$ cat config.mk
export PLATFORM = asap7
export DESIGN_NAME = id_ex_pipeline_reg
export DESIGN_NICKNAME = d
export VERILOG_FILES = /design/src/rtl/id_ex_pipeline_reg.sv
export SDC_FILE = /design/constraint.sdc
export NUM_CORES = 1
export LEC_CHECK = 0
export ABC_AREA = 1
export BUFFER_PORTS_ARGS = -buffer_cell BUFx2_ASAP7_75t_R
export CORE_ASPECT_RATIO = 1.25
export CORE_MARGIN = 2.5
export CORE_UTILIZATION = 40
export CORNER = BC
export CTS_CLUSTER_SIZE = 20
export DETAILED_ROUTE_END_ITERATION = 6
export PLACE_DENSITY = 0.69
export SLEW_MARGIN = 20
export SYNTH_ARGS = -nofsm -noshare
export SYNTH_HDL_FRONTEND = slang
export SYNTH_SLANG_ARGS = --single-unit
$ cat constraint.sdc
# times in ps, capacitances in fF
create_clock -name clk -period 370 [get_ports clk]
set_input_delay 37 -clock clk [delete_from_list [all_inputs] [get_ports clk]]
set_output_delay 37 -clock clk [all_outputs]
set_load 1 [all_outputs]
$ cat src/rtl/id_ex_pipeline_reg.sv
// Decode-to-execute pipeline register with stall, flush and a saturating bubble counter.
// Every output comes straight from a flop. A bubble (flush, or a load of an invalid slot) bumps the counter on that same edge.
module id_ex_pipeline_reg #(
    parameter int DATA_WIDTH = 32,
    parameter int CNT_WIDTH  = 16
) (
    input  logic                  clk,
    input  logic                  rst_n,
    input  logic                  EnE,
    input  logic                  FlushE,
    input  logic                  ValidD,
    input  logic                  RegWriteD,
    input  logic [1:0]            ResultSrcD,
    input  logic                  MemWriteD,
    input  logic                  ALUsrcD,
    input  logic                  BranchD,
    input  logic                  JumpD,
    input  logic [3:0]            ALUControlD,
    input  logic [2:0]            Funct3D,
    input  logic [DATA_WIDTH-1:0] RD1D,
    input  logic [DATA_WIDTH-1:0] RD2D,
    input  logic [DATA_WIDTH-1:0] PCD,
    input  logic [DATA_WIDTH-1:0] PCPlus4D,
    input  logic [DATA_WIDTH-1:0] ImmExtD,
    input  logic [4:0]            Rs1D,
    input  logic [4:0]            Rs2D,
    input  logic [4:0]            RdD,
    output logic                  ValidE,
    output logic                  RegWriteE,
    output logic [1:0]            ResultSrcE,
    output logic                  MemWriteE,
    output logic                  ALUsrcE,
    output logic                  BranchE,
    output logic                  JumpE,
    output logic [3:0]            ALUControlE,
    output logic [2:0]            Funct3E,
    output logic [DATA_WIDTH-1:0] RD1E,
    output logic [DATA_WIDTH-1:0] RD2E,
    output logic [DATA_WIDTH-1:0] PCE,
    output logic [DATA_WIDTH-1:0] PCPlus4E,
    output logic [DATA_WIDTH-1:0] ImmExtE,
    output logic [4:0]            Rs1E,
    output logic [4:0]            Rs2E,
    output logic [4:0]            RdE,
    output logic [CNT_WIDTH-1:0]  BubbleCount
);

    typedef struct packed {
        logic                  valid;
        logic                  reg_write;
        logic [1:0]            result_src;
        logic                  mem_write;
        logic                  alu_src;
        logic                  branch;
        logic                  jump;
        logic [3:0]            alu_control;
        logic [2:0]            funct3;
        logic [DATA_WIDTH-1:0] rd1;
        logic [DATA_WIDTH-1:0] rd2;
        logic [DATA_WIDTH-1:0] pc;
        logic [DATA_WIDTH-1:0] pc_plus4;
        logic [DATA_WIDTH-1:0] imm_ext;
        logic [4:0]            rs1;
        logic [4:0]            rs2;
        logic [4:0]            rd;
    } ex_bundle_t;

    localparam logic [CNT_WIDTH-1:0] CNT_MAX = {CNT_WIDTH{1'b1}};
    localparam logic [CNT_WIDTH-1:0] CNT_ONE = {{(CNT_WIDTH-1){1'b0}}, 1'b1};

    ex_bundle_t           ex_d, ex_q;
    logic [CNT_WIDTH-1:0] bubble_cnt_d, bubble_cnt_q;
    logic                 bubble_s;

    // Next-state of the execute bundle and the bubble counter.
    always_comb begin
        ex_d         = ex_q;
        bubble_s     = 1'b0;
        bubble_cnt_d = bubble_cnt_q;
        if (FlushE) begin
            ex_d     = '0;
            bubble_s = 1'b1;
        end else if (EnE) begin
            ex_d.valid       = ValidD;
            ex_d.result_src  = ResultSrcD;
            ex_d.alu_src     = ALUsrcD;
            ex_d.alu_control = ALUControlD;
            ex_d.funct3      = Funct3D;
            ex_d.rd1         = RD1D;
            ex_d.rd2         = RD2D;
            ex_d.pc          = PCD;
            ex_d.pc_plus4    = PCPlus4D;
            ex_d.imm_ext     = ImmExtD;
            ex_d.rs1         = Rs1D;
            ex_d.rs2         = Rs2D;
            ex_d.rd          = RdD;
            // Select rather than AND so unknown controls on an invalid slot still yield a clean 0.
            if (ValidD) begin
                ex_d.reg_write = RegWriteD;
                ex_d.mem_write = MemWriteD;
                ex_d.branch    = BranchD;
                ex_d.jump      = JumpD;
            end else begin
                ex_d.valid     = 1'b0;
                ex_d.reg_write = 1'b0;
                ex_d.mem_write = 1'b0;
                ex_d.branch    = 1'b0;
                ex_d.jump      = 1'b0;
                bubble_s       = 1'b1;
            end
        end else begin
            ex_d = ex_q;
        end

        if (bubble_s && (bubble_cnt_q != CNT_MAX)) begin
            bubble_cnt_d = bubble_cnt_q + CNT_ONE;
        end else begin
            bubble_cnt_d = bubble_cnt_q;
        end
    end

    // State registers with synchronous active-low reset.
    always_ff @(posedge clk) begin
        if (!rst_n) begin
            ex_q         <= '0;
            bubble_cnt_q <= {CNT_WIDTH{1'b0}};
        end else begin
            ex_q         <= ex_d;
            bubble_cnt_q <= bubble_cnt_d;
        end
    end

    assign ValidE      = ex_q.valid;
    assign RegWriteE   = ex_q.reg_write;
    assign ResultSrcE  = ex_q.result_src;
    assign MemWriteE   = ex_q.mem_write;
    assign ALUsrcE     = ex_q.alu_src;
    assign BranchE     = ex_q.branch;
    assign JumpE       = ex_q.jump;
    assign ALUControlE = ex_q.alu_control;
    assign Funct3E     = ex_q.funct3;
    assign RD1E        = ex_q.rd1;
    assign RD2E        = ex_q.rd2;
    assign PCE         = ex_q.pc;
    assign PCPlus4E    = ex_q.pc_plus4;
    assign ImmExtE     = ex_q.imm_ext;
    assign Rs1E        = ex_q.rs1;
    assign Rs2E        = ex_q.rs2;
    assign RdE         = ex_q.rd;
    assign BubbleCount = bubble_cnt_q;

endmodule

==> key figures, run 1 <==
Floorplan
  • Die Ht: 24.7 um
  • Cell Rows: 72
  • Initial Util: 0.407
  • Die Span X: 20.8 um
  • Core box area: 305 sq um
  • I/O Pins: 400
  • Die Area: 513 sq um

Setup path
  • Family with the most delay on the worst path: compound AO/OA/AOI/OAI gates
  • Required time worst endpoint: 440 ps
  • Crit start category: flop
  • CP max stage delay: 60 ps
  • Slowest CP cell: AOI21x1
  • R2R Path Start: BubbleCount[0]$_SDFFE_PN0P_
  • Crit end category: flop
  • Most common cell on crit path: NOR2x2
  • Worst path cell trace: NOR2x2 > NAND2x2 > NOR2x2 > AOI21x1 > OAI21x1 > INVx1 > NOR2x2
  • Worst path bufs/invs: 1
  • Worst setup startpoint: BubbleCount[0]$_SDFFE_PN0P_
  • WS Path Type: flop to flop
  • Peak fanout along the critical path: 16
  • Worst path arrival time: 291 ps

Placed design
  • RePlAce Congestion: 0.552
  • Placed cells: 1466
  • Port buffer count: 399
  • Placed instance area: 154 sq um
  • Post-DP HPWL: 2.94 mm

Routing
  • Initial drt markers: 247
  • Pre-antenna DRT Iters: 4
  • Final wirelength: 4.48 mm
  • # DRC: 0
  • Via count: 12100
  • Vias/cell: 6.13
  • ANT nets after route: 0
  • Wire length per cell: 2.26 um

Power
  • Total power: 1.96 mW
  • Seq pwr share: 0.457
  • Internal Pwr Total: 1.48 mW
  • Combinational Power Share: 0.200
  • Peak supply drop: 5.72 mV
  • Static leakage: 124 nW
  • Clock Power Share: 0.342
  • Switching Fraction: 0.244
  • NetSw: 0.478 mW
  • Power per cell area: 10100 mW/mm^2

Final layout
  • Fillcell total: 1323
  • Antenna Cells: 0
  • Final #Nets: 2016
  • Layout cell share with drive strength beyond 1: 0.724
  • Post-Route Utilization: 0.637
  • Final Cell Area: 195 sq um
  • Finished Layout Cells: 1982
  • Area occupied by multi-input gates: 49.9 sq um
  • Reg area: 60.1 sq um
  • Layout area overhead: 56.5%

Global routing
  • First-pass GRT wire length: 6.03 mm
  • Grt total ovfl: 0
  • Vias in the first global route: 10500
  • Largest net degree at the start of global routing: 118
  • Total global-route track usage: 0.0919

Timing
  • Fin. Hold Viols: 0
  • Least-Margin Pin Slew: 241 ps
  • Final setup skew: 3.16 ps
  • Tcrit/Tclk final: 0.598
  • Final Max Tran Viols: 0
  • RSZ-0062 raised after global routing: false
  • Slew headroom: 0.246
  • Setup TNS: 0 ps
  • Final setup viols: 0
  • Crit path time final: 221 ps
  • Peak Freq: 4.52 GHz

Synth
  • Cells after Synth: 974
  • Average size of a mapped cell: 0.128 sq um
  • Syn Nets: 1168
  • Synth area leader: DFFHQNx1
  • Yosys cell types: 21
  • Synth Cell Area: 124 sq um
  • Synth warn: 1
  • Synth top area cells: DFFHQNx1, OA21x2, INVx1, BUFx2, NOR2x1
  • Share of the yosys chip area belonging to registers: 0.483
  • Synth top area share: 0.483
  • Synthesized flop and latch total: 206

Clocking
  • Worst-Skew Late Latency: 72 ps
  • H-tree Lvls: 1
  • Root Driver: BUFx4
  • CTS tree: built
  • Total CTS buffers: 24
  • Clock Tree Buf Depth: 3
  • Clock sinks: 206
  • Clock transition at path regs: 12 ps

Hold path
  • Hold crit path type: input port to flop
  • Hold path startpoint: Rs2D[3]

Outcome
  • Status: completed

Flow run
  • Max_cap viols: 0
-- cell usage in the layout, fill, tap and decap left out --
| cell | instances |
|---|---|
| AND2x2 | 11 |
| AO21x1 | 2 |
| AO22x1 | 4 |
| AOI211x1 | 1 |
| AOI21x1 | 10 |
| BUFx2 | 881 |
| BUFx3 | 10 |
| BUFx4 | 3 |
| BUFx4f | 8 |
| BUFx6f | 3 |
| BUFx8 | 22 |
| DFFHQNx1 | 206 |
| INVx1 | 219 |
| INVx2 | 1 |
| INVx3 | 1 |
| NAND2x1 | 19 |
| NAND2x2 | 1 |
| NAND3x1 | 1 |
| NOR2x1 | 31 |
| NOR2x2 | 7 |
| NOR3x1 | 1 |
| OA211x2 | 1 |
| OA21x2 | 374 |
| OAI21x1 | 14 |
| XOR2x2 | 7 |
-- worst register-to-register path: stages, from the launching register on --
cell and delay (ps):
DFFHQNx1 51, NOR2x2 21, NAND2x2 22, NOR2x2 20, AOI21x1 61, OAI21x1 23
INVx1 15, NOR2x2 8
-- metrics by stage --
| stage | setup WS (ps) | hold WS, ps |
|---|---|---|
| after global placement | 120 | 45.7 |
| final | 149 | 3.73 |
| after floorplan | 177 | 42.1 |
| after global routing | 139 | -0.865 |
| after CTS | 149 | -22.7 |
| after detailed placement | 118 | 47.2 |
-- metal layers --
layer  wire length [um]  GRT usage  part of all wire  vias up
M1                    -          -                 -     4762
M2                 1470      0.182              0.33     6218
M3                 1940      0.163              0.43      964
M4                  804     0.0709              0.18      197
M5                  266     0.0408             0.059        0
M6                    0          0                 0        0
M7                    0          0                 0        -
-- sequential cells by signal (all words and copies together) (netlist names) --
register,flops
ImmExtE,32
PCE,32
PCPlus4E,32
RD1E,32
RD2E,32
BubbleCount,16
RdE,5
Rs1E,5
Rs2E,5
ALUControlE,4
Funct3E,3
ResultSrcE,2
ALUsrcE,1
BranchE,1
JumpE,1
MemWriteE,1
RegWriteE,1
ValidE,1
-- what timing repair did --
| action | 4_1_cts | 5_1_grt |
|---|---|---|
| hold buffers | 303 | 171 |
| endpoints found under the hold margin | 198 | 124 |
| resized for setup | 0 | 0 |
| setup buffers | 0 | 0 |
-- final cells by class --
type                       count  area share
inverter                     221      0.0499
multi-input combinational    484       0.257
clock buffer                  42      0.0295
tap                          144      0.0216
sequential                   206       0.309
timing repair buffer         885       0.334
-- power groups by stage --
stage | clock network, mW | logic [mW] | registers [mW]
after floorplan | 0 | 0.176 | 0.921
after global placement | 0 | 0.276 | 0.922
after detailed placement | 0 | 0.277 | 0.922
after CTS | 0.681 | 0.347 | 0.897
after global routing | 0.704 | 0.409 | 0.898
final | 0.672 | 0.393 | 0.897
-- path summary, 6_finish.rpt --
kind | end | slack (ps) | depth (start not counted)
min | Rs2E[3]$_SDFFE_PP0P_ | 4 | 4
min reg2reg | RD1E[19]$_SDFFE_PP0P_ | 47 | 2
max | BubbleCount[14]$_SDFFE_PN0P_ | 149 | 7
max reg2reg | BubbleCount[14]$_SDFFE_PN0P_ | 149 | 7
-- cell usage after synthesis, drive strengths merged --
master    n
OAI21    14
XOR2      7
AO22      4
NAND3     1
OA211     1
DFFHQN  206
OA21    374
AOI21    10
NOR3      1
NOR2     38
NAND2    20
AOI211    1
INV     221
AO21      2
AND2     11
BUF      63
-- kinds of logic (layout without fill, tap and decap cells) --
kind of cell	after synthesis	after routing	share of synthesized area
xor gates and xnor gates	7	7	0.00903
DFF	206	206	0.483
AOI/OAI and AO/OA	406	406	0.338
buffers and inverters	284	1148	0.116
and+or+nand+nor	71	71	0.0544
No activity file was read; power rests on OpenSTA's default activity.
==> run 2: changes to the inputs <==
==> constraint.sdc (replaced) <==
# times in ps, capacitances in fF
create_clock -name clk -period 224 [get_ports clk]
set_input_delay 22.4 -clock clk [delete_from_list [all_inputs] [get_ports clk]]
set_output_delay 22.4 -clock clk [all_outputs]
set_load 1 [all_outputs]
==> run 2 against run 1 <==
Effect of this change:
- register-to-register slack lost 110 ps
- largest power group unchanged
- combinational power grew 85%
- power grew 70%
- largest cell class unchanged
- critical endpoint is now RD1E[11]$_SDFFE_PP0P_
- worst setup slack lost 120 ps
==> key figures, run 2 (synthesized netlist as in run 1, its figures left out) <==
Setup path
  • Required time worst endpoint: 287 ps (-153 ps)
  • Worst reg2reg path depth: 8 (+1)
  • Peak fanout along the critical path: 123 (+107)
  • Crit end category: flop
  • Worst path arrival time: 255 ps (-37 ps)
  • R2r setup slk: 38 ps (-110 ps)
  • Slowest CP cell: OA21x2
  • Reg2reg end: BubbleCount[14]$_SDFFE_PN0P_
  • Worst path cell trace: BUFx2 > BUFx3 > BUFx24 > BUFx16f > OA21x2 > OA21x2 > BUFx2
  • CP max stage delay: 41 ps (-20 ps)
  • Crit start category: input port
  • R2R Path Start: BubbleCount[0]$_SDFFE_PN0P_
  • WS Path Type: input port to flop

Outcome
  • Status: completed

Routing
  • Via count: 13300 (+9.9%)
  • Initial drt markers: 319 (+29%)
  • Pre-antenna DRT Iters: 4 (unchanged)
  • # DRC: 0 (unchanged)
  • Vias/cell: 6.12 (about the same)
  • Final wirelength: 5.04 mm (+13%)
  • Wire length per cell: 2.31 um (+2.5%)
  • ANT nets after route: 0 (unchanged)

Power
  • Clock Power Share: 0.337 (-0.005)
  • Internal Pwr Total: 2.50 mW (+69%)
  • Peak supply drop: 9.55 mV (+67%)
  • Combinational Power Share: 0.218 (+0.018)
  • Static leakage: 136 nW (+9.6%)
  • Switching Fraction: 0.250 (+0.00627)
  • NetSw: 0.834 mW (+75%)
  • Power per cell area: 15900 mW/mm^2 (+58%)
  • Seq pwr share: 0.444 (-0.013)

Global routing
  • Total global-route track usage: 0.0955 (+0.00355)
  • Most Crowded Layer GR: M2
  • Grt total ovfl: 0 (unchanged)
  • M3 Track Usage GR: 0.171 (+0.00887)
  • M4 Usage GRT: 0.0682 (-0.00271)
  • Vias in the first global route: 10700 (+1.5%)
  • Largest net degree at the start of global routing: 188 (+59%)
  • GR Util M2: 0.191 (+0.00909)
  • First-pass GRT wire length: 6.24 mm (+3.4%)

Floorplan
  • Core box area: 305 sq um (unchanged)
  • I/O Pins: 400 (unchanged)
  • Die Ht: 24.7 um (unchanged)
  • Die Area: 513 sq um (unchanged)
  • Initial Util: 0.407 (unchanged)
  • Die Span X: 20.8 um (unchanged)
  • Cell Rows: 72 (unchanged)

Timing
  • Final Max Tran Viols: 0 (unchanged)
  • Final setup skew: 2.88 ps (-0.280 ps)
  • Crit path time final: 191 ps
  • Least-Margin Pin Slew: 236 ps (-5.64 ps)
  • Setup TNS: 0 ps (unchanged)
  • Fin. Hold Viols: 0 (unchanged)
  • RSZ-0062 raised after global routing: false
  • Final setup viols: 0 (unchanged)
  • Peak Freq: 5.23 GHz
  • Tcrit/Tclk final: 0.853
  • Slew headroom: 0.264 (+0.0176)

Final layout
  • Layout cell share with drive strength beyond 1: 0.750 (+0.0269)
  • Reg area: 60.1 sq um (unchanged)
  • Commonest non-fill, non-tap cell in the layout: BUFx2
  • Most used cells in the layout excluding fill and tap cells: BUFx2, OA21x2, INVx1
  • Area occupied by multi-input gates: 49.9 sq um (unchanged)
  • Final #Nets: 2215 (+9.9%)
  • Final Cell Area: 210 sq um (+7.9%)
  • Antenna Cells: 0 (unchanged)
  • Layout area overhead: 68.9%
  • Fillcell total: 1181 (-11%)
  • Finished Layout Cells: 2180 (+10%)

Clocking
  • CTS tree: built
  • Worst-Skew Late Latency: 73 ps (about the same)
  • Post-CTS sizing: 0 (unchanged)
  • Clock sinks: 206 (unchanged)
  • Setup bufs post-CTS: 0 (unchanged)
  • Clock Tree Buf Depth: 3 (unchanged)
  • H-tree Lvls: 1 (unchanged)
  • Hold-fix buffer count after cts: 303 (unchanged)
  • Clock transition at path regs: 13 ps (about the same)
  • Root Driver: BUFx4
  • Total CTS buffers: 24 (unchanged)

Hold path
  • Hold EP: RdE[4]$_SDFFE_PP0P_
  • Hold path startpoint: RdD[4]
  • Hold crit path type: input port to flop
  • Hold Path Cell Cnt: 5 (+1)

Flow run
  • Max_cap viols: 0 (unchanged)

Placed design
  • RePlAce Congestion: 0.549 (-0.62%)
  • Placed cells: 1471 (+0.34%)
  • Port buffer count: 399 (unchanged)
  • Post-DP HPWL: 2.98 mm (+1.3%)
  • Placed instance area: 155 sq um (+0.70%)
run 2: power by group through the flow:
stage	Clock (mW)	Combinational, mW	Sequential [mW]
floorplan	0	0.290	1.52
global placement	0	0.462	1.52
detailed placement	0	0.464	1.52
CTS	1.12	0.574	1.48
global route	1.17	0.756	1.48
finish	1.13	0.729	1.48
run 2: worst max path at each step:
stage	end	start
CTS	BubbleCount[5]	BubbleCount[5]$_SDFFE_PN0P_
finish	RD1E[11]$_SDFFE_PP0P_	EnE
detailed placement	BubbleCount[14]$_SDFFE_PN0P_	BubbleCount[0]$_SDFFE_PN0P_
global placement	RD1E[21]$_SDFFE_PP0P_	rst_n
floorplan	BubbleCount[14]$_SDFFE_PN0P_	BubbleCount[0]$_SDFFE_PN0P_
global route	BubbleCount[5]	BubbleCount[5]$_SDFFE_PN0P_
run 2: worst max-delay path, delay by kind of cell:
family / cells / cell delay, ps
AO/OA/AOI/OAI: 2 / 58
buffers and inverters: 5 / 91
run 2: layout make-up:
| type | count | area share |
|---|---|---|
| Sequential cell | 206 | 0.286 |
| Inverter | 221 | 0.0463 |
| Clock buffer | 41 | 0.0272 |
| Timing Repair Buffer | 1084 | 0.383 |
| Tap cell | 144 | 0.0200 |
| Multi-Input combinational cell | 484 | 0.238 |
run 2: stage by stage:
stage	setup slack [ps]	total power, mW	util	hold WS (ps)
3_5_place_dp	33.3	1.99	0.508	39.3
2_1_floorplan	30.7	1.81	-	27.5
4_1_cts	36.2	3.17	0.599	-37.6
3_3_place_gp	36.6	1.98	0.508	39.1
6_report	32.8	3.34	0.687	0.700
5_1_grt	29.7	3.41	0.687	-3.95
run 2: routing by layer:
layer  vias up  wire length, um
M2        6792             1570
M6           0                0
M7           -                0
M5           0              303
M1        5159                -
M3        1148             2340
M4         245              837
==> run 3: changes to the inputs <==
--- a/config.mk
+++ b/config.mk
@@ -8,7 +8,6 @@
 export ABC_AREA = 1
 export BUFFER_PORTS_ARGS = -buffer_cell BUFx2_ASAP7_75t_R
 export CORE_ASPECT_RATIO = 1.25
-export CORE_MARGIN = 2.5
 export CORE_UTILIZATION = 40
 export CORNER = BC
 export CTS_CLUSTER_SIZE = 20
==> run 3 against run 2 <==
Effect of this change:
- sequential power about the same
- clock power about the same
- critical endpoint is now RD1E[13]$_SDFFE_PP0P_
- the flow now finishes with violations (max-slew violations, negative setup slack)
- combinational power down 0.7%
- power down 0.48%
- global-route usage up 1.5 points
- largest cell class unchanged
- worst hold slack better by 0.25 ps
- count of clock-buffer cells in the layout down 4
- wire length down 13%
==> key figures, run 3 (synthesized netlist as in run 1, its figures left out) <==
Placed design
  • Pre-CTS setup slack: 27.3 ps (-6.01 ps)
  • RePlAce Congestion: 0.559 (+1.9%)
  • Port buffer count: 399 (unchanged)
  • Post-DP HPWL: 2.39 mm (-20%)

Routing
  • ANT nets after route: 0 (unchanged)
  • Pre-antenna DRT Iters: 3 (-1)
  • Final wirelength: 4.39 mm (-13%)
  • Vias/cell: 6.13 (+0.22%)
  • Wire length per cell: 2.02 um (-13%)
  • Via count: 13300 (+0.037%)
  • # DRC: 0 (unchanged)
  • Initial drt markers: 140 (-56%)

Final layout
  • Fillcell total: 1220 (+3.3%)
  • Layout cell share with drive strength beyond 1: 0.750 (about the same)
  • Commonest non-fill, non-tap cell in the layout: BUFx2
  • Layout area overhead: 68.7% (about the same)
  • Reg area: 60.1 sq um (unchanged)
  • Most used cells in the layout excluding fill and tap cells: BUFx2, OA21x2, INVx1
  • Area occupied by multi-input gates: 49.9 sq um (unchanged)
  • Antenna Cells: 0 (unchanged)
  • Final #Nets: 2214 (-0.045%)

Floorplan
  • Die Span X: 17.8 um (-14%)
  • Core box area: 305 sq um (unchanged)
  • Initial Util: 0.407 (unchanged)
  • I/O Pins: 400 (unchanged)
  • Cell Rows: 72 (unchanged)
  • Die Area: 386 sq um (-25%)
  • Die Ht: 21.7 um (-12%)

Timing
  • Peak Freq: 4.32 GHz (-17%)
  • Final setup viols: 31 (+31)
  • Fin. Hold Viols: 0 (unchanged)
  • Slew headroom: -0.115 (-0.379)
  • Final setup skew: 2.77 ps (-0.106 ps)
  • Final worst setup slack: -7.24 ps (-40.1 ps)
  • Tcrit/Tclk final: 1.03 (+0.179)
  • Least-Margin Pin Slew: 357 ps (+121 ps)
  • Crit path time final: 231 ps (+40.1 ps)
  • RSZ-0062 raised after global routing: false
  • Final Max Tran Viols: 46 (+46)

Global routing
  • First-pass GRT wire length: 5.63 mm (-9.7%)
  • Total global-route track usage: 0.110 (+0.0149)
  • Grt total ovfl: 0 (unchanged)
  • Vias in the first global route: 11000 (+2.6%)
  • Largest net degree at the start of global routing: 188 (unchanged)

Clocking
  • Worst-Skew Late Latency: 72 ps (about the same)
  • Total CTS buffers: 24 (unchanged)
  • Clock Tree Buf Depth: 3 (unchanged)
  • Root Driver: BUFx4
  • Clock transition at path regs: 14 ps (about the same)
  • CTS tree: built
  • H-tree Lvls: 1 (unchanged)
  • Post-CTS sizing: 0 (unchanged)
  • Clock sinks: 206 (unchanged)

Hold path
  • Hold Path Cell Cnt: 5 (unchanged)
  • Hold crit path type: input port to flop

Setup path
  • Worst reg2reg path depth: 8 (unchanged)
  • Crit start category: input port
  • WS Path Type: input port to flop
  • Crit end category: flop
  • Required time worst endpoint: 288 ps (about the same)
  • Worst path arrival time: 295 ps (+40 ps)
  • Peak fanout along the critical path: 131 (+6.5%)

Power
  • Power per cell area: 15800 mW/mm^2 (-0.39%)
  • Total power: 3.32 mW (-0.48%)
  • Peak supply drop: 8.28 mV (-13%)
  • Static leakage: 136 nW (about the same)

Flow run
  • Max_cap viols: 0 (unchanged)

Outcome
  • Failing checks: max-slew violations, negative setup slack
  • Status: complete, but fails checks
## run 3: per-layer routing
layer	share of wire	track usage	wire length [um]
M2	0.33	0.235	1440
M3	0.50	0.216	2190
M4	0.13	0.0514	589
M5	0.041	0.0393	180
M6	0	0	0
M7	0	0	0
## run 3: worst paths after layout
kind	slack, ps	start	endpoint
setup / recovery	-7	EnE	RD1E[13]$_SDFFE_PP0P_
hold reg to reg	47	RD1E[19]$_SDFFE_PP0P_	RD1E[19]$_SDFFE_PP0P_
setup reg to reg	29	BubbleCount[0]$_SDFFE_PN0P_	BubbleCount[14]$_SDFFE_PN0P_
hold / removal	1	RD2D[19]	RD2E[19]$_SDFFE_PP0P_
## run 3: report_power, final
part	switching, mW	total (mW)	internal, mW
registers	0.0255	1.48	1.46
logic	0.287	0.724	0.436
clock network	0.501	1.11	0.613
total	0.814	3.32	2.51
## run 3: critical path, stage by stage
cell	delay, ps
BUFx2	11
BUFx3	16
BUFx24	24
BUFx16f	25
OA21x2	49
OA21x2	14
BUFx2	14
## run 3: cell type report
| cell class | count | area share |
|---|---|---|
| repair buffers | 1083 | 0.383 |
| clock inverters | 1 | 0.000348 |
| flip-flops and latches | 206 | 0.286 |
| inverters | 221 | 0.0463 |
| clock buffers | 37 | 0.0263 |
| well taps | 144 | 0.0200 |
| multi-input cells | 484 | 0.238 |
## run 3: metrics by stage
stage / instances / TNS, ps / hold WS, ps / instance area (sq um) / utilization
2_1_floorplan: 974 / 0 / 27.5 / 124 / -
3_3_place_gp: 1471 / 0 / 39.0 / 155 / 0.508
3_5_place_dp: 1471 / 0 / 39.2 / 155 / 0.508
4_1_cts: 1812 / 0 / -37.1 / 183 / 0.599
5_1_grt: 2176 / 0 / -3.47 / 210 / 0.687
6_report: 2176 / -125 / 0.950 / 210 / 0.687
## run 3: what timing repair did
item / CTS / global route
setup buffers: 0 / 0
hold buffers: 303 / 363
hold endpoints to repair: 206 / 204
